File: config.mk
export PLATFORM = ihp-sg13g2
export DESIGN_NAME = operand_loader
export DESIGN_NICKNAME = d
export VERILOG_FILES = /design/src/rtl/operand_loader.sv
export SDC_FILE = /design/constraint.sdc
export NUM_CORES = 1
export LEC_CHECK = 0
export ABC_AREA = 0
export BUFFER_PORTS_ARGS = -buffer_cell sg13g2_buf_2
export CAP_MARGIN = 20
export CORE_MARGIN = 24
export CORE_UTILIZATION = 35
export CTS_BUF_LIST = sg13g2_buf_4
export DETAILED_ROUTE_END_ITERATION = 16
export RECOVER_POWER = 25
export SKIP_CTS_REPAIR_TIMING = 1
export SYNTH_ARGS = -nofsm -noshare
export SYNTH_HDL_FRONTEND = slang
export SYNTH_SLANG_ARGS = --single-unit
File: constraint.sdc
create_clock -name clk -period 0.9 [get_ports clk]
set_input_delay 0.18 -clock clk [delete_from_list [all_inputs] [get_ports clk]]
set_output_delay 0.18 -clock clk [all_outputs]
set_load 0.03 [all_outputs]
File: src/rtl/operand_loader.sv
// rtl/operand_loader.sv - bit-serial loader assembling two WIDTH-bit operands for the logic datapath
module operand_loader #(
  parameter int WIDTH = 4
) (
  input  logic             clk,
  input  logic             rst,
  input  logic             start,
  input  logic             sin,
  input  logic             sin_valid,
  output logic [WIDTH-1:0] a_out,
  output logic [WIDTH-1:0] b_out,
  output logic             out_valid,
  input  logic             out_ready,
  output logic             busy,
  output logic             err
);

  localparam logic [1:0] IDLE   = 2'd0;
  localparam logic [1:0] LOAD_A = 2'd1;
  localparam logic [1:0] LOAD_B = 2'd2;
  localparam logic [1:0] HOLD   = 2'd3;

  localparam int CW = $clog2(WIDTH) + 1;
  localparam logic [CW-1:0] LAST_BIT = CW'(WIDTH - 1);

  logic [1:0]       state;
  logic [CW-1:0]    cnt;
  logic [WIDTH-1:0] shift_a;
  logic [WIDTH-1:0] shift_b;

  always_ff @(posedge clk) begin
    if (rst) begin
      state   <= IDLE;
      cnt     <= '0;
      shift_a <= '0;
      shift_b <= '0;
      a_out   <= '0;
      b_out   <= '0;
      err     <= 1'b0;
    end else begin
      err <= 1'b0;
      case (state)
        IDLE: begin
          if (start) begin
            state   <= LOAD_A;
            cnt     <= '0;
            shift_a <= '0;
            shift_b <= '0;
          end
        end
        LOAD_A, LOAD_B: begin
          // A restart wins over any bit presented in the same cycle.
          if (start) begin
            state   <= LOAD_A;
            cnt     <= '0;
            shift_a <= '0;
            shift_b <= '0;
            err     <= 1'b1;
          end else if (sin_valid) begin
            if (state == LOAD_A) begin
              shift_a <= {shift_a[WIDTH-2:0], sin};
            end else begin
              shift_b <= {shift_b[WIDTH-2:0], sin};
            end
            if (cnt == LAST_BIT) begin
              cnt <= '0;
              if (state == LOAD_A) begin
                state <= LOAD_B;
              end else begin
                a_out <= shift_a;
                b_out <= {shift_b[WIDTH-2:0], sin};
                state <= HOLD;
              end
            end else begin
              cnt <= cnt + CW'(1);
            end
          end
        end
        HOLD: begin
          if (out_ready) begin
            state <= IDLE;
          end
        end
        default: state <= IDLE;
      endcase
    end
  end

  assign busy      = (state != IDLE);
  assign out_valid = (state == HOLD);

endmodule

==> summary.md, run 1 <==
| Metric | Value |
|---|---|
| Status | complete, but fails checks |
| Failing checks | setup timing |
| Clock net sink count | 21 |
| Area Growth Syn to Fin | 32.5% |
| Multi-input gate area | 733 um2 |
| Setup TNS | -0.0124 ns |
| CTS root buf | buf_4 |
| Max-fanout violation count | 0 |
| Slew margin rel. | 0.914 |
| CP Class | flip-flop to flip-flop |
| Metal4 Use GR | 0 |
| Buffers added on ports | 16 |
| CP required | between 0.9 and 1 ns |
| Worst-Margin Slew | roughly 0.22 ns |
| ANT nets after route | 0 |
| # setup viols final | 3 |
| Die X | approximately 120 um |
| Post-Place Worst Slack | -0.0529 ns |
| Worst-path clk slew | ~0.04 ns |
| I/O pin count | 17 |
| Placed insts | 161 |
| Final-stage net count | between 150 and 200 |
| GRT Metal3 Usage | 0.0478 |
| Fin worst setup slack | -0.00959 ns |
| GRT busiest layer | Metal2 |
| Die H | 120 um |
| DRC Markers | 0 |
| Clock Skew | 0.00407 ns |
| TritonCTS clock tree | done |
| Worst hold-check path type | input pin to flip-flop |
| All-Layer GR Usage | 0.0330 |
| RSZ-0062 raised after global routing | true |
| Fillers | 296 |
| Fin area | 2420 um2 |
| Placed Area | 2220 um2 |
| Commonest non-fill, non-tap cell in the layout | buf_1 |
| Cell count after synthesis | 109 |
| Clock latency on the worst-skew pair | 0.19 ns |
| Wire per inst | 18.5 um |
| Largest net degree at the start of global routing | 9 |
| Crit path DAT | slightly below 1 ns |
| Vias in the first global route | 904 |
| Max-Cap Viols | 0 |
| Synth warn | 1 |
| Leakage | roughly 160 nW |
| Pwr/cell area | around 730 nW/um2 |
| Final worst path period need | ~0.91 ns |
| Starting Density | 0.373 |
| Fmax | roughly 1100 MHz |
| Routability-driven placement congestion ratio | 0.492 |
| Final period util | 1.01 |
| # rows | 18 |
| HPWL Detailed | ~2.6 mm |
| Worst R2R Setup Slack | -0.01 ns |
| Final core occ | 0.495 |
| Final Non-Filler Cells | roughly 170 |
| Metal2 Use GR | 0.0891 |
| FF+latch area | 1040 um2 |
| Synth Cell Area | 1830 um2 |
| Crit Path Max Fanout | 6 |
| Global-route wire length before repair | roughly 5.3 mm |
| Total grt overflow | 0 |
| Post-synthesis sequential area ratio | 0.563 |
| Worst setup SP type | flip-flop |
| Clock buffer depth | 2 |
| Tapcell count | 0 |
| Vias | ~880 |
| Yosys reg bits | 21 |
| Distinct cells, synth | 23 |
| Core area | 4900 um2 |
| CTS Buf Count | 5 |
| Die area | around 14000 um2 |
| Final Slew Violations | 0 |
| H-tree depth | 2 |
| TritonRoute pass-1 iters | 4 |
| # diodes | 0 |
| Final wirelength | 3.21 mm |
| Crit end category | flip-flop |
| Initial antenna violation count | 0 |
| Syn Area/Cell | roughly 17 um2 |
| Worst IR drop on VDD | approximately 7.8 mV |
| Most frequent cells in the layout | buf_1 (22), tiehi (21), dfrbpq_1 (17) |
| Post-DR vias/cell | 5.11 |
| DR iter-0 viols | between 40 and 50 |
| Proportion of layout cells with a drive suffix above 1 | 0.225 |
| Number of hold violations in the final report | 0 |
==> report_power, final <==
group,switching [mW],internal [mW]
combinational,0.0556,0.0325
clock,0.204,0.214
sequential,0.00455,1.27
==> Yosys cell counts, drive strengths merged <==
master	instances	area, um2
a21o	2	25.4
a21oi	12	109
a221oi	3	43.5
a22oi	7	75.9
buf	4	52.6
dfrbpq	21	1030
inv	10	56.2
nand2	13	94.3
nand2b	11	99.8
nand3	1	9.07
nand3b	1	12.7
nand4	1	10.9
nor2	6	43.5
nor3	6	61.7
nor4	1	10.9
o21ai	6	54.4
or2	2	18.1
tiehi	1	7.26
xnor2	1	14.5
==> worst paths after layout <==
kind / end / start / depth (start not counted)
setup / recovery: a_out[0] / state[0] / 5
hold / removal: state[1] / out_ready / 2
setup reg to reg: a_out[0] / state[0] / 5
hold reg to reg: cnt[2] / cnt[2] / 2
==> state kept, by name, summed over array words and instances, names as in the netlist <==
| signal | flops |
|---|---|
| state | 2 |
| shift_a | 4 |
| b_out | 4 |
| cnt | 3 |
| shift_b | 3 |
| a_out | 4 |
| err | 1 |
==> area by class of cell <==
type                       instances  area share
timing repair buffer              40       0.147
multi-input combinational         73       0.302
clock inverter                     3     0.00674
sequential                        21       0.427
tie                               21      0.0629
clock buffer                       5      0.0299
inverter                          10      0.0232
==> stage by stage <==
stage	hold slack, ns	power [mW]
after floorplan	0.246	1.33
after global placement	0.260	1.37
after detailed placement	0.275	1.37
after CTS	0.146	1.79
after global routing	0.156	1.85
final	0.155	1.78
==> cells by family after synthesis <==
family,count (synthesis),synth area share
buffers and inverters,14,0.0595
flip-flops,21,0.563
other,1,0.00397
AO/OA/AOI/OAI,30,0.169
XOR/XNOR,1,0.00794
AND/OR/NAND/NOR,42,0.197
==> per-layer routing <==
layer   up-vias  wire (um)
Metal5        -          0
Metal4        0          6
Metal3        4       1340
Metal2      381       1860
Metal1      499          -
==> worst max-delay path: stages, from the launching register on <==
cell and delay (ns):
dfrbpq_2 0.22, nand2b_1 0.12, nor3_2 0.16, buf_2 0.15
nand2_1 0.07, a21oi_2 0.07
Power figures use the tool's default switching activity.
==> run 2, diff against run 1 <==
==> constraint.sdc (replaced) <==
create_clock -name clk -period 0.9 [get_ports clk]
set_input_delay 0.09 -clock clk [delete_from_list [all_inputs] [get_ports clk]]
set_output_delay 0.09 -clock clk [all_outputs]
set_load 0.01 [all_outputs]
==> summary.md, run 2 (synthesized netlist as in run 1, its figures left out) <==
| Metric | Value |
|---|---|
| Worst-Margin Slew | 0.198 ns (was 0.216 ns) |
| CTS Buf Count | 5 (unchanged) |
| CP Class | flip-flop to flip-flop (unchanged) |
| Crit end category | flip-flop (unchanged) |
| Starting Density | 0.373 (unchanged) |
| DRC Markers | 0 (unchanged) |
| Largest net degree at the start of global routing | 9 (unchanged) |
| Fmax | 1070 MHz (was 1100 MHz) |
| Die X | 120 um (unchanged) |
| Crit Path Max Fanout | 3 (was 6) |
| Fin worst setup slack | -0.0358 ns (was -0.00959 ns) |
| Final-stage net count | 174 (was 178) |
| Final Slew Violations | 0 (unchanged) |
| Final period util | 1.04 (was 1.01) |
| Clock buffer depth | 2 (unchanged) |
| Die H | 120 um (unchanged) |
| TritonRoute pass-1 iters | 4 (unchanged) |
| CP required | 0.95 ns (was 0.96 ns) |
| Max-fanout violation count | 0 (unchanged) |
| ANT nets after route | 0 (unchanged) |
| Clock Skew | 0.00577 ns (was 0.00407 ns) |
| Vias in the first global route | 875 (was 904) |
| Wire per inst | 20.8 um (was 18.5 um) |
| Top Registers | a_out: 4 flops, b_out: 4 flops, shift_a: 4 flops (unchanged) |
| WL Metal4 | 56 um (was 6 um) |
| Post-Place Worst Slack | -0.0446 ns (was -0.0529 ns) |
| Switching portion of total power | 0.156 (was 0.148) |
| Worst hold slack | 0.0599 ns (was 0.155 ns) |
| Int Power | 1.51 mW (was 1.52 mW) |
| Worst R2R Setup Slack | -0.04 ns (was -0.01 ns) |
| Number of hold violations in the final report | 0 (unchanged) |
| Proportion of layout cells with a drive suffix above 1 | 0.219 (was 0.225) |
| Final worst path period need | 0.936 ns (was 0.910 ns) |
| Die area | 14500 um2 (unchanged) |
| Total grt overflow | 0 (unchanged) |
| # diodes | 0 (unchanged) |
| Post-DR vias/cell | 5.20 (was 5.11) |
| Fin area | 2350 um2 (was 2420 um2) |
| Metal3 WL | 1.32 mm (was 1.34 mm) |
| # setup viols final | 6 (was 3) |
| I/O pin count | 17 (unchanged) |
| Area Growth Syn to Fin | 28.5% (was 32.5%) |
| Final wirelength | 3.51 mm (was 3.21 mm) |
| Worst hold-check path type | input pin to flip-flop (unchanged) |
| Sequential power share | 0.711 (was 0.715) |
| H-tree depth | 2 (unchanged) |
| RSZ-0062 raised after global routing | true (unchanged) |
| Initial antenna violation count | 0 (unchanged) |
| Routability-driven placement congestion ratio | 0.492 (about the same) |
| Comb pwr share | 0.046 (was 0.049) |
| Core area | 4900 um2 (unchanged) |
| Most frequent cells in the layout | tiehi (21), buf_2 (20), dfrbpq_1 (17) (was buf_1 (22), tiehi (21), dfrbpq_1 (17)) |
| HPWL Detailed | 2.66 mm (was 2.60 mm) |
| Slew margin rel. | 0.921 (was 0.914) |
| DR iter-0 viols | 118 (was 42) |
| Clock Power Share | 0.243 (was 0.235) |
| Setup TNS | -0.0849 ns (was -0.0124 ns) |
| Worst-path clk slew | 0.05 ns (was 0.04 ns) |
| Crit path DAT | 0.98 ns (was 0.97 ns) |
| Placed Area | 2160 um2 (was 2220 um2) |
| Worst setup SP type | flip-flop (unchanged) |
| Clock net sink count | 21 (unchanged) |
| # rows | 18 (unchanged) |
| Commonest non-fill, non-tap cell in the layout | tiehi (was buf_1) |
| Leakage | 165 nW (about the same) |
| Worst IR drop on VDD | 2.53 mV (was 7.77 mV) |
| Status | complete, but fails checks (unchanged) |
| CTS root buf | buf_4 (unchanged) |
| Max-Cap Viols | 0 (unchanged) |
| Global-route wire length before repair | 5.51 mm (was 5.27 mm) |
| Wl on Metal2 | 2.13 mm (was 1.86 mm) |
| TritonCTS clock tree | done (unchanged) |
| Failing checks | setup timing (unchanged) |
| Vias | 878 (was 884) |
| Buffers added on ports | 16 (unchanged) |
| Psw | 279 uW (was 264 uW) |
| Tapcell count | 0 (unchanged) |
| Clock latency on the worst-skew pair | 0.19 ns (about the same) |
| Pwr/cell area | 763 nW/um2 (was 734 nW/um2) |
| Total power | 1.79 mW (was 1.78 mW) |
| All-Layer GR Usage | 0.0349 (was 0.0330) |
## run 2: stage by stage
stage / cells / utilization
floorplan: 129 / -
global placement: 153 / 0.441
detailed placement: 153 / 0.441
CTS: 161 / 0.459
global route: 169 / 0.480
finish: 169 / 0.480
## run 2: per-layer routing
layer | GRT usage | part of all wire | vias up
Metal4 | 0 | 0.016 | 0
Metal3 | 0.0455 | 0.38 | 13
Metal1 | - | - | 487
Metal5 | 0 | 0 | -
Metal2 | 0.101 | 0.61 | 378
## run 2: path summary, 6_finish.rpt
path / from / to / cells after the start
max reg2reg: cnt[2] / state[0] / 5
min reg2reg: cnt[2] / cnt[2] / 2
min: out_ready / state[1] / 2
max: cnt[2] / state[0] / 5
## run 2: critical path: stages (launching register included)
cell,delay (ns)
dfrbpq_1,0.18
nand3b_1,0.18
buf_2,0.13
o21ai_1,0.09
nand2b_1,0.07
a221oi_1,0.14
## run 2: cell type report
| class | count | area (um2) |
|---|---|---|
| Multi-Input combinational cell | 73 | 719 |
| Fill cell | 305 | 2550 |
| Clock inverter | 3 | 16.3 |
| Timing Repair Buffer | 36 | 298 |
| Clock buffer | 5 | 72.6 |
| Sequential cell | 21 | 1040 |
| Tie cell | 21 | 152 |
| Inverter | 10 | 56.2 |
## run 2: power by group through the flow
stage               Clock (mW)  Sequential [mW]  Combinational, mW
floorplan                    0             1.29             0.0435
global placement             0             1.29             0.0704
global route             0.488             1.27             0.0932
detailed placement           0             1.29             0.0712
finish                   0.436             1.27             0.0827
CTS                      0.447             1.27             0.0721
==> run 3, diff against run 2 <==
Clock period 0.9 ns to 1 ns, I/O delays scaled along.
==> summary.md, run 3 (synthesized netlist as in run 1, its figures left out) <==
| Metric | Value |
|---|---|
| Initial antenna violation count | 0 (unchanged) |
| Starting Density | 0.373 (unchanged) |
| Post-DR vias/cell | 5.33 (was 5.20) |
| # diodes | 0 (unchanged) |
| CP required | 1.05 ns (was 0.95 ns) |
| Die H | 120 um (unchanged) |
| Fmax | 1090 MHz (was 1070 MHz) |
| Clock buffer depth | 2 (unchanged) |
| Final wirelength | 3.37 mm (was 3.51 mm) |
| Top Registers | a_out: 4 flops, b_out: 4 flops, shift_a: 4 flops (unchanged) |
| Worst hold slack | 0.0742 ns (was 0.0599 ns) |
| Clock Skew | 0.00652 ns (was 0.00577 ns) |
| Area Growth Syn to Fin | 23.2% (was 28.5%) |
| Crit end category | flip-flop (unchanged) |
| HPWL Detailed | 2.60 mm (was 2.66 mm) |
| H-tree depth | 2 (unchanged) |
| Largest net degree at the start of global routing | 9 (unchanged) |
| ANT nets after route | 0 (unchanged) |
| Buffers added on ports | 16 (unchanged) |
| Worst-Margin Slew | 0.246 ns (was 0.198 ns) |
| Wl on Metal2 | 2.01 mm (was 2.13 mm) |
| Worst setup SP type | flip-flop (unchanged) |
| Commonest non-fill, non-tap cell in the layout | tiehi (unchanged) |
| Die area | 14500 um2 (unchanged) |
| Worst-path clk slew | 0.05 ns (about the same) |
| Clock latency on the worst-skew pair | 0.19 ns (about the same) |
| TritonRoute pass-1 iters | 4 (unchanged) |
| Leakage | 171 nW (was 165 nW) |
| TritonCTS clock tree | done (unchanged) |
| Crit Path Max Fanout | 3 (unchanged) |
| All-Layer GR Usage | 0.0341 (was 0.0349) |
| Number of hold violations in the final report | 0 (unchanged) |
| Clock net sink count | 21 (unchanged) |
| Worst IR drop on VDD | 6.34 mV (was 2.53 mV) |
| Status | finished, final reports clean (was complete, but fails checks) |
| WL Metal4 | 21 um (was 56 um) |
| CTS Buf Count | 5 (unchanged) |
| Slew margin rel. | 0.902 (was 0.921) |
| # rows | 18 (unchanged) |
| CTS root buf | buf_4 (unchanged) |
| Crit path DAT | 0.97 ns (was 0.98 ns) |
| RSZ-0062 raised after global routing | false (was true) |
| Metal3 WL | 1.34 mm (was 1.32 mm) |
| # setup viols final | 0 (was 6) |
| Routability-driven placement congestion ratio | 0.500 (was 0.492) |
| DRC Markers | 0 (unchanged) |
| Most frequent cells in the layout | tiehi (21), dfrbpq_1 (19), buf_1 (19) (was tiehi (21), buf_2 (20), dfrbpq_1 (17)) |
| Worst R2R Setup Slack | 0.08 ns (was -0.04 ns) |
| Final worst path period need | 0.916 ns (was 0.936 ns) |
| Vias in the first global route | 882 (was 875) |
| I/O pin count | 17 (unchanged) |
| CP Class | flip-flop to flip-flop (unchanged) |
| Total power | 1.61 mW (was 1.79 mW) |
| Worst hold-check path type | input pin to flip-flop (unchanged) |
| Final Slew Violations | 0 (unchanged) |
| Pwr/cell area | 712 nW/um2 (was 763 nW/um2) |
| Proportion of layout cells with a drive suffix above 1 | 0.130 (was 0.219) |
| Final period util | 0.916 (was 1.04) |
| Die X | 120 um (unchanged) |
| Wire per inst | 20.8 um (about the same) |
| Vias | 864 (was 878) |
| Final-stage net count | 167 (was 174) |
| Global-route wire length before repair | 5.39 mm (was 5.51 mm) |
| DR iter-0 viols | 70 (was 118) |
| Max-Cap Viols | 0 (unchanged) |
| Core area | 4900 um2 (unchanged) |
| Max-fanout violation count | 0 (unchanged) |
| Tapcell count | 0 (unchanged) |
| Total grt overflow | 0 (unchanged) |
## run 3: cell types whose count changed in the layout (fill, tap and decap cells not counted), sizes merged
cell	delta
buf	-7
## run 3: area by class of cell
type	count	area, um2
clock inverters	3	16.3
clock buffers	5	72.6
flip-flops and latches	21	1030
multi-input cells	73	695
inverters	10	56.2
repair buffers	29	229
fillers	309	2650
tie cells	21	152
## run 3: where the power goes
part           total, mW  internal, mW  switching [mW]
Clock              0.390         0.193           0.196
Combinational     0.0698        0.0232          0.0466
Sequential          1.15          1.14         0.00476
Total               1.61          1.36           0.248
## run 3: final timing paths
| path | from | endpoint | depth (start not counted) |
|---|---|---|---|
| min reg2reg | cnt[2] | cnt[2] | 2 |
| max | cnt[1] | state[0] | 5 |
| min | out_ready | state[0] | 2 |
| max reg2reg | cnt[1] | state[0] | 5 |
## run 3: worst max-delay path, stage by stage (launching register included)
cell	delay, ns
dfrbpq_1	0.20
nand3b_1	0.17
buf_1	0.12
o21ai_1	0.09
nand2b_1	0.07
a221oi_1	0.13
## run 3: stage by stage
stage | utilization | setup slack (ns) | instance area, um2 | setup TNS [ns] | cells
2_1_floorplan | - | 0.0832 | 1970 | 0 | 129
3_3_place_gp | 0.435 | 0.0302 | 2130 | 0 | 150
3_5_place_dp | 0.435 | 0.00902 | 2130 | 0 | 150
4_1_cts | 0.453 | -0.00778 | 2220 | -0.0204 | 158
5_1_grt | 0.460 | 0.0233 | 2250 | 0 | 162
6_report | 0.460 | 0.0841 | 2250 | 0 | 162
## run 3: metal layers
metal,GRT usage,vias up,part of all wire
Metal1,-,474,-
Metal2,0.0931,379,0.60
Metal3,0.0485,11,0.40
Metal4,0.000330,0,0.0062
Metal5,0,-,0
